`config.mk`:
```
export PLATFORM = asap7
export DESIGN_NAME = fetch_pc_unit
export DESIGN_NICKNAME = d
export VERILOG_FILES = /design/src/rtl/fetch_pc_unit.sv
export SDC_FILE = /design/constraint.sdc
export NUM_CORES = 1
export LEC_CHECK = 0
export ABC_CLOCK_PERIOD_IN_PS = 1190
export BUFFER_PORTS_ARGS = -buffer_cell BUFx4_ASAP7_75t_R
export CAP_MARGIN = 10
export CELL_PAD_IN_SITES_DETAIL_PLACEMENT = 2
export CELL_PAD_IN_SITES_GLOBAL_PLACEMENT = 2
export CORE_AREA = 0.5 0.5 26.1 31.4
export CORNER = WC
export CTS_BUF_LIST = BUFx8_ASAP7_75t_R
export CTS_CLUSTER_SIZE = 8
export DETAILED_ROUTE_END_ITERATION = 8
export DIE_AREA = 0 0 26.6 31.9
export MAX_ROUTING_LAYER = M5
export PLACE_DENSITY = 0.67
export SYNTH_ARGS = -nofsm -noshare
export SYNTH_HDL_FRONTEND = slang
export SYNTH_SLANG_ARGS = --single-unit
```
`constraint.sdc`:
```
# times in ps, capacitances in fF
create_clock -name clk -period 1190 [get_ports clk]
set_input_delay 238 -clock clk [delete_from_list [all_inputs] [get_ports clk]]
set_output_delay 238 -clock clk [all_outputs]
set_load 5 [all_outputs]
```
`src/rtl/fetch_pc_unit.sv`:
```
// Fetch PC owner: issues in-order word fetches, buffers epoch-tagged responses for decode; FETCH_MISALIGN_CHECK_EN halts on misaligned redirect.
// Latency: response to out_valid 1 cycle; redirect to new fetch address and flush pulse 1 cycle.
// Backpressure: issue is gated on inflight + buffered < DEPTH, so the response FIFO can never overflow.
module fetch_pc_unit #(
    parameter logic [31:0] RESET_PC = 32'h0000_0000,
    parameter int unsigned DEPTH    = 4
) (
    input  logic        clk,
    input  logic        rst,
    input  logic        branch_taken,
    input  logic [31:0] branch_pc,
    output logic        imem_req_valid,
    input  logic        imem_req_ready,
    output logic [31:0] imem_req_addr,
    input  logic        imem_resp_valid,
    input  logic [31:0] imem_resp_data,
    output logic        out_valid,
    input  logic        out_ready,
    output logic [31:0] out_pc,
    output logic [31:0] out_data,
    output logic        flush,
    output logic        misalign_err
);
    localparam int unsigned AW = $clog2(DEPTH);
    localparam int unsigned CW = $clog2(2 * DEPTH + 1);

    logic [31:0]   pc_q;
    logic [31:0]   tail_pc_q;
    logic          epoch_q;
    logic [CW-1:0] inflight_q;
    logic [CW-1:0] inflight_d;
    logic [DEPTH-1:0] tag_q;
    logic [AW-1:0] tag_wr_q;
    logic [AW-1:0] tag_rd_q;
    logic [31:0]   fifo_pc_q   [DEPTH];
    logic [31:0]   fifo_data_q [DEPTH];
    logic [AW-1:0] fifo_wr_q;
    logic [AW-1:0] fifo_rd_q;
    logic [CW-1:0] fifo_cnt_q;
    logic [CW-1:0] fifo_cnt_d;
    logic          flush_q;
    logic          run_q;
    logic          halted_q;
    logic          misalign_q;

    logic [31:0]   target_pc;
    logic          bad_target;
    logic          issue_fire;
    logic          resp_ok;
    logic          resp_push;
    logic          out_pop;

    assign target_pc = {branch_pc[31:2], 2'b00};

`ifdef FETCH_MISALIGN_CHECK_EN
    assign bad_target = branch_taken && (branch_pc[1:0] != 2'b00);
`else
    logic unused_pc_lsb;
    assign unused_pc_lsb = ^branch_pc[1:0];
    assign bad_target    = 1'b0;
`endif

    // run_q keeps requests off until the first edge after reset release.
    assign imem_req_valid = run_q && !halted_q && ((inflight_q + fifo_cnt_q) < CW'(DEPTH));
    assign imem_req_addr  = pc_q;
    assign issue_fire     = imem_req_valid && imem_req_ready;

    // A response with nothing outstanding is a protocol violation and is ignored.
    assign resp_ok   = imem_resp_valid && (inflight_q != '0);
    assign resp_push = resp_ok && (tag_q[tag_rd_q] == epoch_q) && !branch_taken;

    assign out_valid = (fifo_cnt_q != '0);
    assign out_pc    = fifo_pc_q[fifo_rd_q];
    assign out_data  = fifo_data_q[fifo_rd_q];
    assign out_pop   = out_valid && out_ready;

    assign flush        = flush_q;
    assign misalign_err = misalign_q;

    assign inflight_d = inflight_q + CW'(issue_fire) - CW'(resp_ok);
    assign fifo_cnt_d = fifo_cnt_q + CW'(resp_push) - CW'(out_pop);

    always_ff @(posedge clk or negedge rst) begin
        if (!rst) begin
            pc_q       <= RESET_PC;
            tail_pc_q  <= RESET_PC;
            epoch_q    <= 1'b0;
            inflight_q <= '0;
            tag_q      <= '0;
            tag_wr_q   <= '0;
            tag_rd_q   <= '0;
            for (int i = 0; i < DEPTH; i++) begin
                fifo_pc_q[i]   <= '0;
                fifo_data_q[i] <= '0;
            end
            fifo_wr_q  <= '0;
            fifo_rd_q  <= '0;
            fifo_cnt_q <= '0;
            flush_q    <= 1'b0;
            run_q      <= 1'b0;
            halted_q   <= 1'b0;
            misalign_q <= 1'b0;
        end else begin
            run_q      <= 1'b1;
            flush_q    <= branch_taken;
            inflight_q <= inflight_d;
            // Tags follow the request even across a redirect; stale ones are filtered on return.
            if (issue_fire) begin
                tag_q[tag_wr_q] <= epoch_q;
                tag_wr_q        <= tag_wr_q + AW'(1);
            end
            if (resp_ok) begin
                tag_rd_q <= tag_rd_q + AW'(1);
            end
            if (branch_taken) begin
                pc_q       <= target_pc;
                tail_pc_q  <= target_pc;
                epoch_q    <= ~epoch_q;
                fifo_wr_q  <= '0;
                fifo_rd_q  <= '0;
                fifo_cnt_q <= '0;
                if (bad_target) begin
                    halted_q   <= 1'b1;
                    misalign_q <= 1'b1;
                end
            end else begin
                if (issue_fire) begin
                    pc_q <= pc_q + 32'd4;
                end
                if (resp_push) begin
                    fifo_pc_q[fifo_wr_q]   <= tail_pc_q;
                    fifo_data_q[fifo_wr_q] <= imem_resp_data;
                    fifo_wr_q              <= fifo_wr_q + AW'(1);
                    tail_pc_q              <= tail_pc_q + 32'd4;
                end
                if (out_pop) begin
                    fifo_rd_q <= fifo_rd_q + AW'(1);
                end
                fifo_cnt_q <= fifo_cnt_d;
            end
        end
    end
endmodule
```
==> flow_summary.json, run 1 <==
{
  "io_pins": 170,
  "finClkSkew_ps": 8.48,
  "critPathMaxStageDelay_ps": 170,
  "clk_latency_ps": 124,
  "track_usage_pct": 12.3,
  "cts.sinks": 331,
  "maxSlewHeadroom_pct": 6.59,
  "fmax_mhz": 1100,
  "combPwrFrac_pct": 46.3,
  "critPathTopFamily": "buffers and inverters",
  "cts_hold_buf": 0,
  "outcome": "complete, no violations",
  "drt_pass1_iterations": 4,
  "ys_seq_elements": 331,
  "cpMostUsedCell": "AO21x1",
  "drt_wl_total_um": 6700,
  "layout-drive-gt1-share_pct": 27.3,
  "clkPwrFrac_pct": 16.2,
  "crit_arrival_ps": 670,
  "final_cell_mix": "TIEHIx1 (332), DFFASRHQNx1 (331), AO21x1 (287), INVx1 (202), BUFx4 (161)",
  "setup_ws_ps": 282,
  "end_kind": "primary output",
  "crit_path_top_delay_cell": "DFFASRHQNx1",
  "clk_pin_slew_ps": 20,
  "period_needed_ps": 908,
  "pre_cts_slack_ps": 338,
  "design_area_um2": 304,
  "start_kind": "flip-flop",
  "ant_nets": 0,
  "grt_pass1_vias": 18200,
  "cts_setup_buffers": 0,
  "final_nets": 2374,
  "grt_pass1_wl_um": 10200,
  "first_iter_violations": 437,
  "finalSetupViolCount": 0,
  "p_leak_nw": 2950,
  "rsz0062_at_grt": "no",
  "h-tree-depth": 2,
  "initial_core_util_pct": 33.6,
  "yosysWarnings": 1,
  "synth_ff_type": "DFFASRHQNx1",
  "final-max-slew-violation-count": 0,
  "finalSetupTns_ps": 0,
  "drc": 0,
  "r2r_setup_slack_ps": 435,
  "crit_chain": "BUFx5, NOR2x1, AO21x1, AO21x1, BUFx4",
  "pwr-share-seq_pct": 37.6,
  "p_per_area_nw_per_um2": 4060,
  "synth_cells": 1879,
  "ctsResizeCount": 0,
  "power.internal_uw": 773,
  "hold_violations": 0,
  "rr_startpoint": "tag_rd_q[0]$_DFFE_PN0P_",
  "fp-row-count": 114,
  "core_area_um2": 786,
  "crit_type": "reg2out",
  "via_per_inst": 7.14,
  "grt_max_degree": 93,
  "setup.worst_path.start": "fifo_rd_q[1]$_DFFE_PN0P_",
  "antenna_cells": 0,
  "ys_types": 34,
  "avgSynthCellArea_um2": 0.140,
  "synth_seq_area_share_pct": 47.6,
  "cts_inserted_buffers": 47,
  "fin_crit_sh_pct": 76.3,
  "dieHeight_um": 31.9,
  "switchingPower_uw": 458,
  "dp_hpwl_um": 4270,
  "placed_cell_area_um2": 295,
  "syn_to_final_growth_pct": 15.2,
  "crit_buf_inv": 2,
  "swShare_pct": 37.1,
  "critPathRequiredTime_ps": 952,
  "mostFrequentLayoutCell": "TIEHIx1",
  "io_buffers": 162,
  "cap_violations": 0,
  "worst_slew_pin_slew_ps": 299,
  "cts_tree": "done",
  "async_flop_share_pct": 100,
  "root_buffer": "BUFx8",
  "max-vdd-ir-drop_uv": 1140,
  "die_area_um2": 849,
  "holdCritPathClass": "reg2reg",
  "multi_input_area_um2": 119,
  "min_from": "fifo_pc_q[59]$_DFFE_PN0P_",
  "nFillCells": 4731,
  "wl_per_cell_um": 2.58,
  "cts_max_path_buffers": 3,
  "seqCellArea_um2": 125,
  "gr-total-overflow": 0,
  "fp.dieW_um": 26.6,
  "syn_area_um2": 264,
  "place_congestion": 0.576,
  "crit_fanout": 76,
  "vias": 18500
}
## layer usage
layer / GRT usage [%] / vias up / routed length, um
M7: - / - / 0
M6: - / 0 / 0
M5: 1.57 / 0 / 138
M4: 1.84 / 124 / 364
M3: 20.3 / 621 / 3410
M2: 22.2 / 11100 / 2780
M1: - / 6703 / -
## synthesized netlist by cell type (11+ instances only)
master         n  area (um^2)
OR3x1         37         3.24
AND5x1        12         1.40
AO21x1       287         25.1
OA211x2       80         9.33
XNOR2x2       40         6.42
OR4x1         22         2.25
NAND2x1      156         13.6
OR2x2         11        0.962
AOI21x1       50         5.83
NOR2x1       159         13.9
OA21x2        96         9.80
OR5x1         15         1.75
AND2x2       147         12.9
AND4x1        15         1.53
DFFASRHQNx1  331          125
INVx1        199         8.70
AO221x1       18         2.62
AND3x1        14         1.22
BUFx2        142         10.4
## final timing paths
check                                               to  depth (start not counted)
max                                         out_pc[14]                          5
min                          fifo_pc_q[59]$_DFFE_PN0P_                          1
max reg2reg                  fifo_pc_q[52]$_DFFE_PN0P_                          7
min reg2reg                  fifo_pc_q[59]$_DFFE_PN0P_                          1
max in group asynchronous      inflight_q[3]$_DFF_PN0_                          2
min in group asynchronous  fifo_data_q[34]$_DFFE_PN0P_                          1
## logic make-up after synthesis
group / synth area share, %
AOI/OAI and AO/OA: 21.6
xor gates and xnor gates: 2.61
adders and majority gates: 0.204
buffers and inverters: 7.46
DFF: 47.6
and+or+nand+nor: 20.5
other: 0.0332
## metrics by stage
stage / util (%) / std cells / power (mW) / hold WS (ps)
2_1_floorplan: - / 2214 / 0.905 / 81.1
3_3_place_gp: 37.5 / 2539 / 1.03 / 84.6
3_5_place_dp: 37.5 / 2539 / 1.04 / 85.6
4_1_cts: 38.7 / 2594 / 1.25 / 85.7
5_1_grt: 38.7 / 2594 / 1.29 / 87.6
6_report: 38.7 / 2594 / 1.23 / 85.2
## layout make-up
type	instances	area share, %
Clock inverter	7	0.125
Timing Repair Buffer	188	6.35
Tie cell	337	4.85
Tap cell	286	2.74
Clock buffer	48	2.76
Sequential cell	331	41.3
Multi-Input combinational cell	1198	39.0
Inverter	199	2.87
## state kept, by name, indices dropped and copies added, names as in the netlist
name / flops
fifo_data_q: 128
fifo_pc_q: 120
imem_req_addr: 30
tail_pc_q: 30
fifo_cnt_q: 4
inflight_q: 4
tag_q: 4
fifo_rd_q: 2
fifo_wr_q: 2
tag_rd_q: 2
tag_wr_q: 2
epoch_q: 1
flush: 1
run_q: 1
## power by group through the flow
| stage | sequential [mW] | combinational [mW] | clock (mW) |
|---|---|---|---|
| after floorplan | 0.450 | 0.455 | 0 |
| final | 0.463 | 0.571 | 0.199 |
| after global routing | 0.471 | 0.601 | 0.214 |
| after CTS | 0.464 | 0.577 | 0.204 |
| after global placement | 0.466 | 0.567 | 0 |
| after detailed placement | 0.469 | 0.575 | 0 |
(Power assumes the default switching activity.)
==> run 2, diff against run 1 <==
--- a/config.mk
+++ b/config.mk
@@ -5,7 +5,7 @@
 export SDC_FILE = /design/constraint.sdc
 export NUM_CORES = 1
 export LEC_CHECK = 0
-export ABC_CLOCK_PERIOD_IN_PS = 1190
+export ABC_CLOCK_PERIOD_IN_PS = 821
 export BUFFER_PORTS_ARGS = -buffer_cell BUFx4_ASAP7_75t_R
 export CAP_MARGIN = 10
 export CELL_PAD_IN_SITES_DETAIL_PLACEMENT = 2
@@ -17,7 +17,7 @@
 export DETAILED_ROUTE_END_ITERATION = 8
 export DIE_AREA = 0 0 26.6 31.9
 export MAX_ROUTING_LAYER = M5
-export PLACE_DENSITY = 0.67
+export PLACE_DENSITY = 0.69
 export SYNTH_ARGS = -nofsm -noshare
 export SYNTH_HDL_FRONTEND = slang
 export SYNTH_SLANG_ARGS = --single-unit
==> constraint.sdc (replaced) <==
# times in ps, capacitances in fF
create_clock -name clk -period 821 [get_ports clk]
set_input_delay 164.2 -clock clk [delete_from_list [all_inputs] [get_ports clk]]
set_output_delay 164.2 -clock clk [all_outputs]
set_load 5 [all_outputs]
==> flow_summary.json, run 2 (same netlist as run 1, synthesis figures left out) <==
{
  "rr_startpoint": "inflight_q[3]$_DFF_PN0_",
  "cts_max_path_buffers": 3,
  "dp_cells": 2557,
  "io_pins": 170,
  "outcome": "complete, no violations",
  "r2r_setup_slack_ps": 162,
  "p_per_area_nw_per_um2": 5870,
  "dieHeight_um": 31.9,
  "io_buffers": 162,
  "core_area_um2": 786,
  "wl_per_cell_um": 2.58,
  "fmax_mhz": 1360,
  "power.total_mw": 1.80,
  "cts_inserted_buffers": 47,
  "cap_violations": 0,
  "track_usage_pct": 12.4,
  "start_kind": "flip-flop",
  "ctsResizeCount": 0,
  "grt_max_degree": 77,
  "reg_top3": "fifo_data_q: 128 flops, fifo_pc_q: 120 flops",
  "whs_ps": 33.8,
  "fp.dieW_um": 26.6,
  "final-max-slew-violation-count": 0,
  "largest_reg_flops": 128,
  "holdCritPathClass": "in2async",
  "finalSetupViolCount": 0,
  "clk_pin_slew_ps": 20,
  "ant_nets": 0,
  "vias": 18700,
  "syn_to_final_growth_pct": 16.0,
  "finClkSkew_ps": 9.02,
  "antenna_cells": 0,
  "mostFrequentLayoutCell": "TIEHIx1",
  "p_leak_nw": 3010,
  "fp-row-count": 114,
  "place_congestion": 0.581,
  "h-tree-depth": 2,
  "layout.cells.non_filler": 2611,
  "period_needed_ps": 736,
  "max-vdd-ir-drop_uv": 1480,
  "end_kind": "primary output",
  "design_area_um2": 306,
  "hold_violations": 0,
  "drc": 0,
  "initial_core_util_pct": 33.6,
  "rsz0062_at_grt": "no",
  "crit_fanout": 18,
  "drt_wl_total_um": 6740,
  "die_area_um2": 849,
  "grt_pass1_wl_um": 10300,
  "grt_pass1_vias": 18500,
  "nFillCells": 4711,
  "layout-drive-gt1-share_pct": 27.9,
  "placed_cell_area_um2": 297,
  "gr-total-overflow": 0,
  "cts_setup_buffers": 0,
  "final_nets": 2392,
  "top_register": "fifo_data_q",
  "cts_hold_buf": 0,
  "final_cell_mix": "TIEHIx1 (332), DFFASRHQNx1 (331), AO21x1 (287), INVx1 (200), BUFx4 (161)",
  "via_per_inst": 7.15,
  "crit_type": "reg2out",
  "fin_crit_sh_pct": 89.6,
  "critPathRequiredTime_ps": 657,
  "cts_tree": "done",
  "cts.sinks": 331,
  "first_iter_violations": 392,
  "dp_hpwl_um": 4450,
  "maxSlewHeadroom_pct": 24.8,
  "worst_slew_pin_slew_ps": 241,
  "reg2reg_depth": 9,
  "root_buffer": "BUFx8",
  "r2r-end": "inflight_q[2]$_DFF_PN0_",
  "crit_arrival_ps": 571,
  "finalSetupTns_ps": 0,
  "drt_pass1_iterations": 4,
  "clk_latency_ps": 125
}
-- run 2: changes by cell type in the layout (fill, tap and decap cells not counted) --
cell	change
BUFx2	+7
BUFx6f	+6
INVx1	-2
BUFx8	+1
BUFx5	+5
-- run 2: how the worst max path moves through the flow --
| stage | startpoint | endpoint | cells past startpoint |
|---|---|---|---|
| floorplan | tag_rd_q[0]$_DFFE_PN0P_ | fifo_cnt_q[2]$_DFF_PN0_ | 12 |
| global route | fifo_cnt_q[0]$_DFF_PN0_ | imem_req_valid | 7 |
| global placement | inflight_q[3]$_DFF_PN0_ | inflight_q[2]$_DFF_PN0_ | 9 |
| CTS | fifo_cnt_q[0]$_DFF_PN0_ | imem_req_valid | 7 |
| finish | fifo_cnt_q[0]$_DFF_PN0_ | imem_req_valid | 7 |
| detailed placement | inflight_q[3]$_DFF_PN0_ | inflight_q[2]$_DFF_PN0_ | 9 |
-- run 2: metrics by stage --
stage          setup slack (ps)  util (%)
3_3_place_gp                170      37.8
6_report                   85.4      38.9
2_1_floorplan               160         -
4_1_cts                    76.8      38.9
5_1_grt                    59.8      38.9
3_5_place_dp                162      37.8
-- run 2: final cells by class --
class                   count  area (um^2)  area share (%)
tie cells                 337         14.7            4.82
clock inverters             5        0.292          0.0953
clock buffers              49         8.57            2.80
inverters                 199         8.73            2.85
well taps                 286         8.34            2.73
flip-flops and latches    331          125            41.0
multi-input cells        1198          119            38.8
repair buffers            206         21.3            6.95
-- run 2: critical path, cell delays in order (launching register included) --
cell and delay (ps):
DFFASRHQNx1 118, OR2x2 52, MAJx2 47, NOR3x1 22, BUFx2 71, OR2x2 60
AND2x2 32, BUFx4 42
-- run 2: layer usage --
layer  wire length, um  GRT usage [%]  part of all wire (%)  vias up
M7                   0              -                     0        -
M6                   0              -                     0        0
M5                 128           1.47                   1.9        0
M4                 387           1.90                   5.7      125
M3                3470           20.8                    51      671
M2                2760           22.1                    41    11100
M1                   -              -                     -     6738
-- run 2: power breakdown --
group / leakage, nW / total [mW] / switching, mW / internal, mW
clock network: 165 / 0.292 / 0.133 / 0.159
registers: 808 / 0.671 / 0.111 / 0.559
logic: 2040 / 0.833 / 0.424 / 0.407
==> run 3, diff against run 2 <==
--- a/config.mk
+++ b/config.mk
@@ -17,7 +17,7 @@
 export DETAILED_ROUTE_END_ITERATION = 8
 export DIE_AREA = 0 0 26.6 31.9
 export MAX_ROUTING_LAYER = M5
-export PLACE_DENSITY = 0.69
+export PLACE_DENSITY = 0.77
 export SYNTH_ARGS = -nofsm -noshare
 export SYNTH_HDL_FRONTEND = slang
 export SYNTH_SLANG_ARGS = --single-unit
==> flow_summary.json, run 3 (same netlist as run 1, synthesis figures left out) <==
{
  "outcome": "complete, no violations",
  "place_congestion": 0.576,
  "initial_core_util_pct": 33.6,
  "p_per_area_nw_per_um2": 5890,
  "core_area_um2": 786,
  "cts_max_path_buffers": 3,
  "io_pins": 170,
  "pre_cts_slack_ps": 160,
  "finalSetupViolCount": 0,
  "clk_pin_slew_ps": 21,
  "start_kind": "flip-flop",
  "hold_violations": 0,
  "finalSetupTns_ps": 0,
  "final-max-slew-violation-count": 0,
  "clk_latency_ps": 126,
  "maxSlewHeadroom_pct": 20.3,
  "power.total_mw": 1.80,
  "holdCritPathClass": "in2async",
  "fp-row-count": 114,
  "clkPwrFrac_pct": 16.6,
  "antenna_cells": 0,
  "via_per_inst": 7.16,
  "cts_inserted_buffers": 48,
  "crit_fanout": 27,
  "combPwrFrac_pct": 46.2,
  "fmax_mhz": 1310,
  "crit_type": "reg2out",
  "final_nets": 2388,
  "grt_max_degree": 81,
  "dp_hpwl_um": 4420,
  "first_iter_violations": 454,
  "dieHeight_um": 31.9,
  "fin_crit_sh_pct": 93.3,
  "pwr-share-seq_pct": 37.2,
  "root_buffer": "BUFx8",
  "reg_top3": "fifo_data_q: 128 flops, fifo_pc_q: 120 flops",
  "syn_to_final_growth_pct": 16.0,
  "drt_pass1_iterations": 4,
  "nFillCells": 4620,
  "grt_pass1_vias": 18600,
  "cts.sinks": 331,
  "cap_violations": 0,
  "wl_per_cell_um": 2.54,
  "layout-drive-gt1-share_pct": 27.8,
  "grt_pass1_wl_um": 10200,
  "largest_reg_flops": 128,
  "drt_wl_total_um": 6630,
  "max-vdd-ir-drop_uv": 1680,
  "fp.dieW_um": 26.6,
  "gr-total-overflow": 0,
  "ctsResizeCount": 0,
  "drc": 0,
  "top_register": "fifo_data_q",
  "end_kind": "primary output",
  "worst_slew_pin_slew_ps": 255,
  "swShare_pct": 37.0,
  "p_leak_nw": 3000,
  "rsz0062_at_grt": "no",
  "die_area_um2": 849,
  "track_usage_pct": 12.3,
  "cts_hold_buf": 0,
  "h-tree-depth": 2,
  "cts_setup_buffers": 0,
  "mostFrequentLayoutCell": "TIEHIx1",
  "power.internal_mw": 1.13,
  "ant_nets": 0,
  "cts_tree": "done",
  "switchingPower_uw": 667,
  "critPathRequiredTime_ps": 657,
  "reg2reg_depth": 9,
  "final_cell_mix": "TIEHIx1 (332), DFFASRHQNx1 (331), AO21x1 (287), INVx1 (203), BUFx4 (161)",
  "io_buffers": 162,
  "vias": 18700,
  "finClkSkew_ps": 10.3,
  "period_needed_ps": 766,
  "crit_arrival_ps": 602,
  "setup_ws_ps": 55.3
}
run 3: final cells by class:
| class | count | area (um^2) | area share (%) |
|---|---|---|---|
| flip-flops and latches | 331 | 125 | 41.0 |
| multi-input cells | 1198 | 119 | 38.8 |
| repair buffers | 201 | 20.7 | 6.76 |
| tie cells | 337 | 14.7 | 4.82 |
| clock buffers | 51 | 8.92 | 2.92 |
| inverters | 199 | 8.73 | 2.85 |
| well taps | 286 | 8.34 | 2.73 |
| clock inverters | 8 | 0.437 | 0.143 |
run 3: worst max-delay path, stage by stage, from the launching register on:
cell	delay (ps)
DFFASRHQNx1	92
INVx2	56
BUFx6f	61
BUFx2	70
OA211x2	72
AO21x1	45
BUFx4	55
run 3: worst paths after layout:
path	to	from	slack [ps]
setup / recovery	out_pc[6]	fifo_rd_q[0]$_DFFE_PN0P_	55
hold / removal	fifo_data_q[99]$_DFFE_PN0P_	rst	32
setup reg to reg	inflight_q[2]$_DFF_PN0_	inflight_q[3]$_DFF_PN0_	165
hold reg to reg	fifo_pc_q[91]$_DFFE_PN0P_	fifo_pc_q[91]$_DFFE_PN0P_	85
max in group asynchronous	flush$_DFF_PN0_	rst	588
min in group clk	fifo_pc_q[91]$_DFFE_PN0P_	fifo_pc_q[91]$_DFFE_PN0P_	85
run 3: power by group through the flow:
stage / clock network, mW / registers, mW / logic (mW)
final: 0.299 / 0.671 / 0.832
after global routing: 0.320 / 0.681 / 0.874
after CTS: 0.306 / 0.672 / 0.839
after detailed placement: 0 / 0.679 / 0.835
after global placement: 0 / 0.674 / 0.820
after floorplan: 0 / 0.651 / 0.659
run 3: per-stage QoR:
stage	instances	hold WS [ps]	utilization [%]	cell area [um^2]
after floorplan	2214	81.1	-	278
after global placement	2552	84.6	37.7	297
after detailed placement	2552	85.4	37.7	297
after CTS	2611	27.4	38.9	306
after global routing	2611	21.7	38.9	306
final	2611	32.4	38.9	306
run 3: layer usage:
metal  GRT usage, %  wire length [um]  up-vias
M7                -                 0        -
M4             2.06               461      128
M6                -                 0        0
M2             21.6              2620    11000
M1                -                 -     6734
M5             1.57               138        0
M3             20.5              3420      822
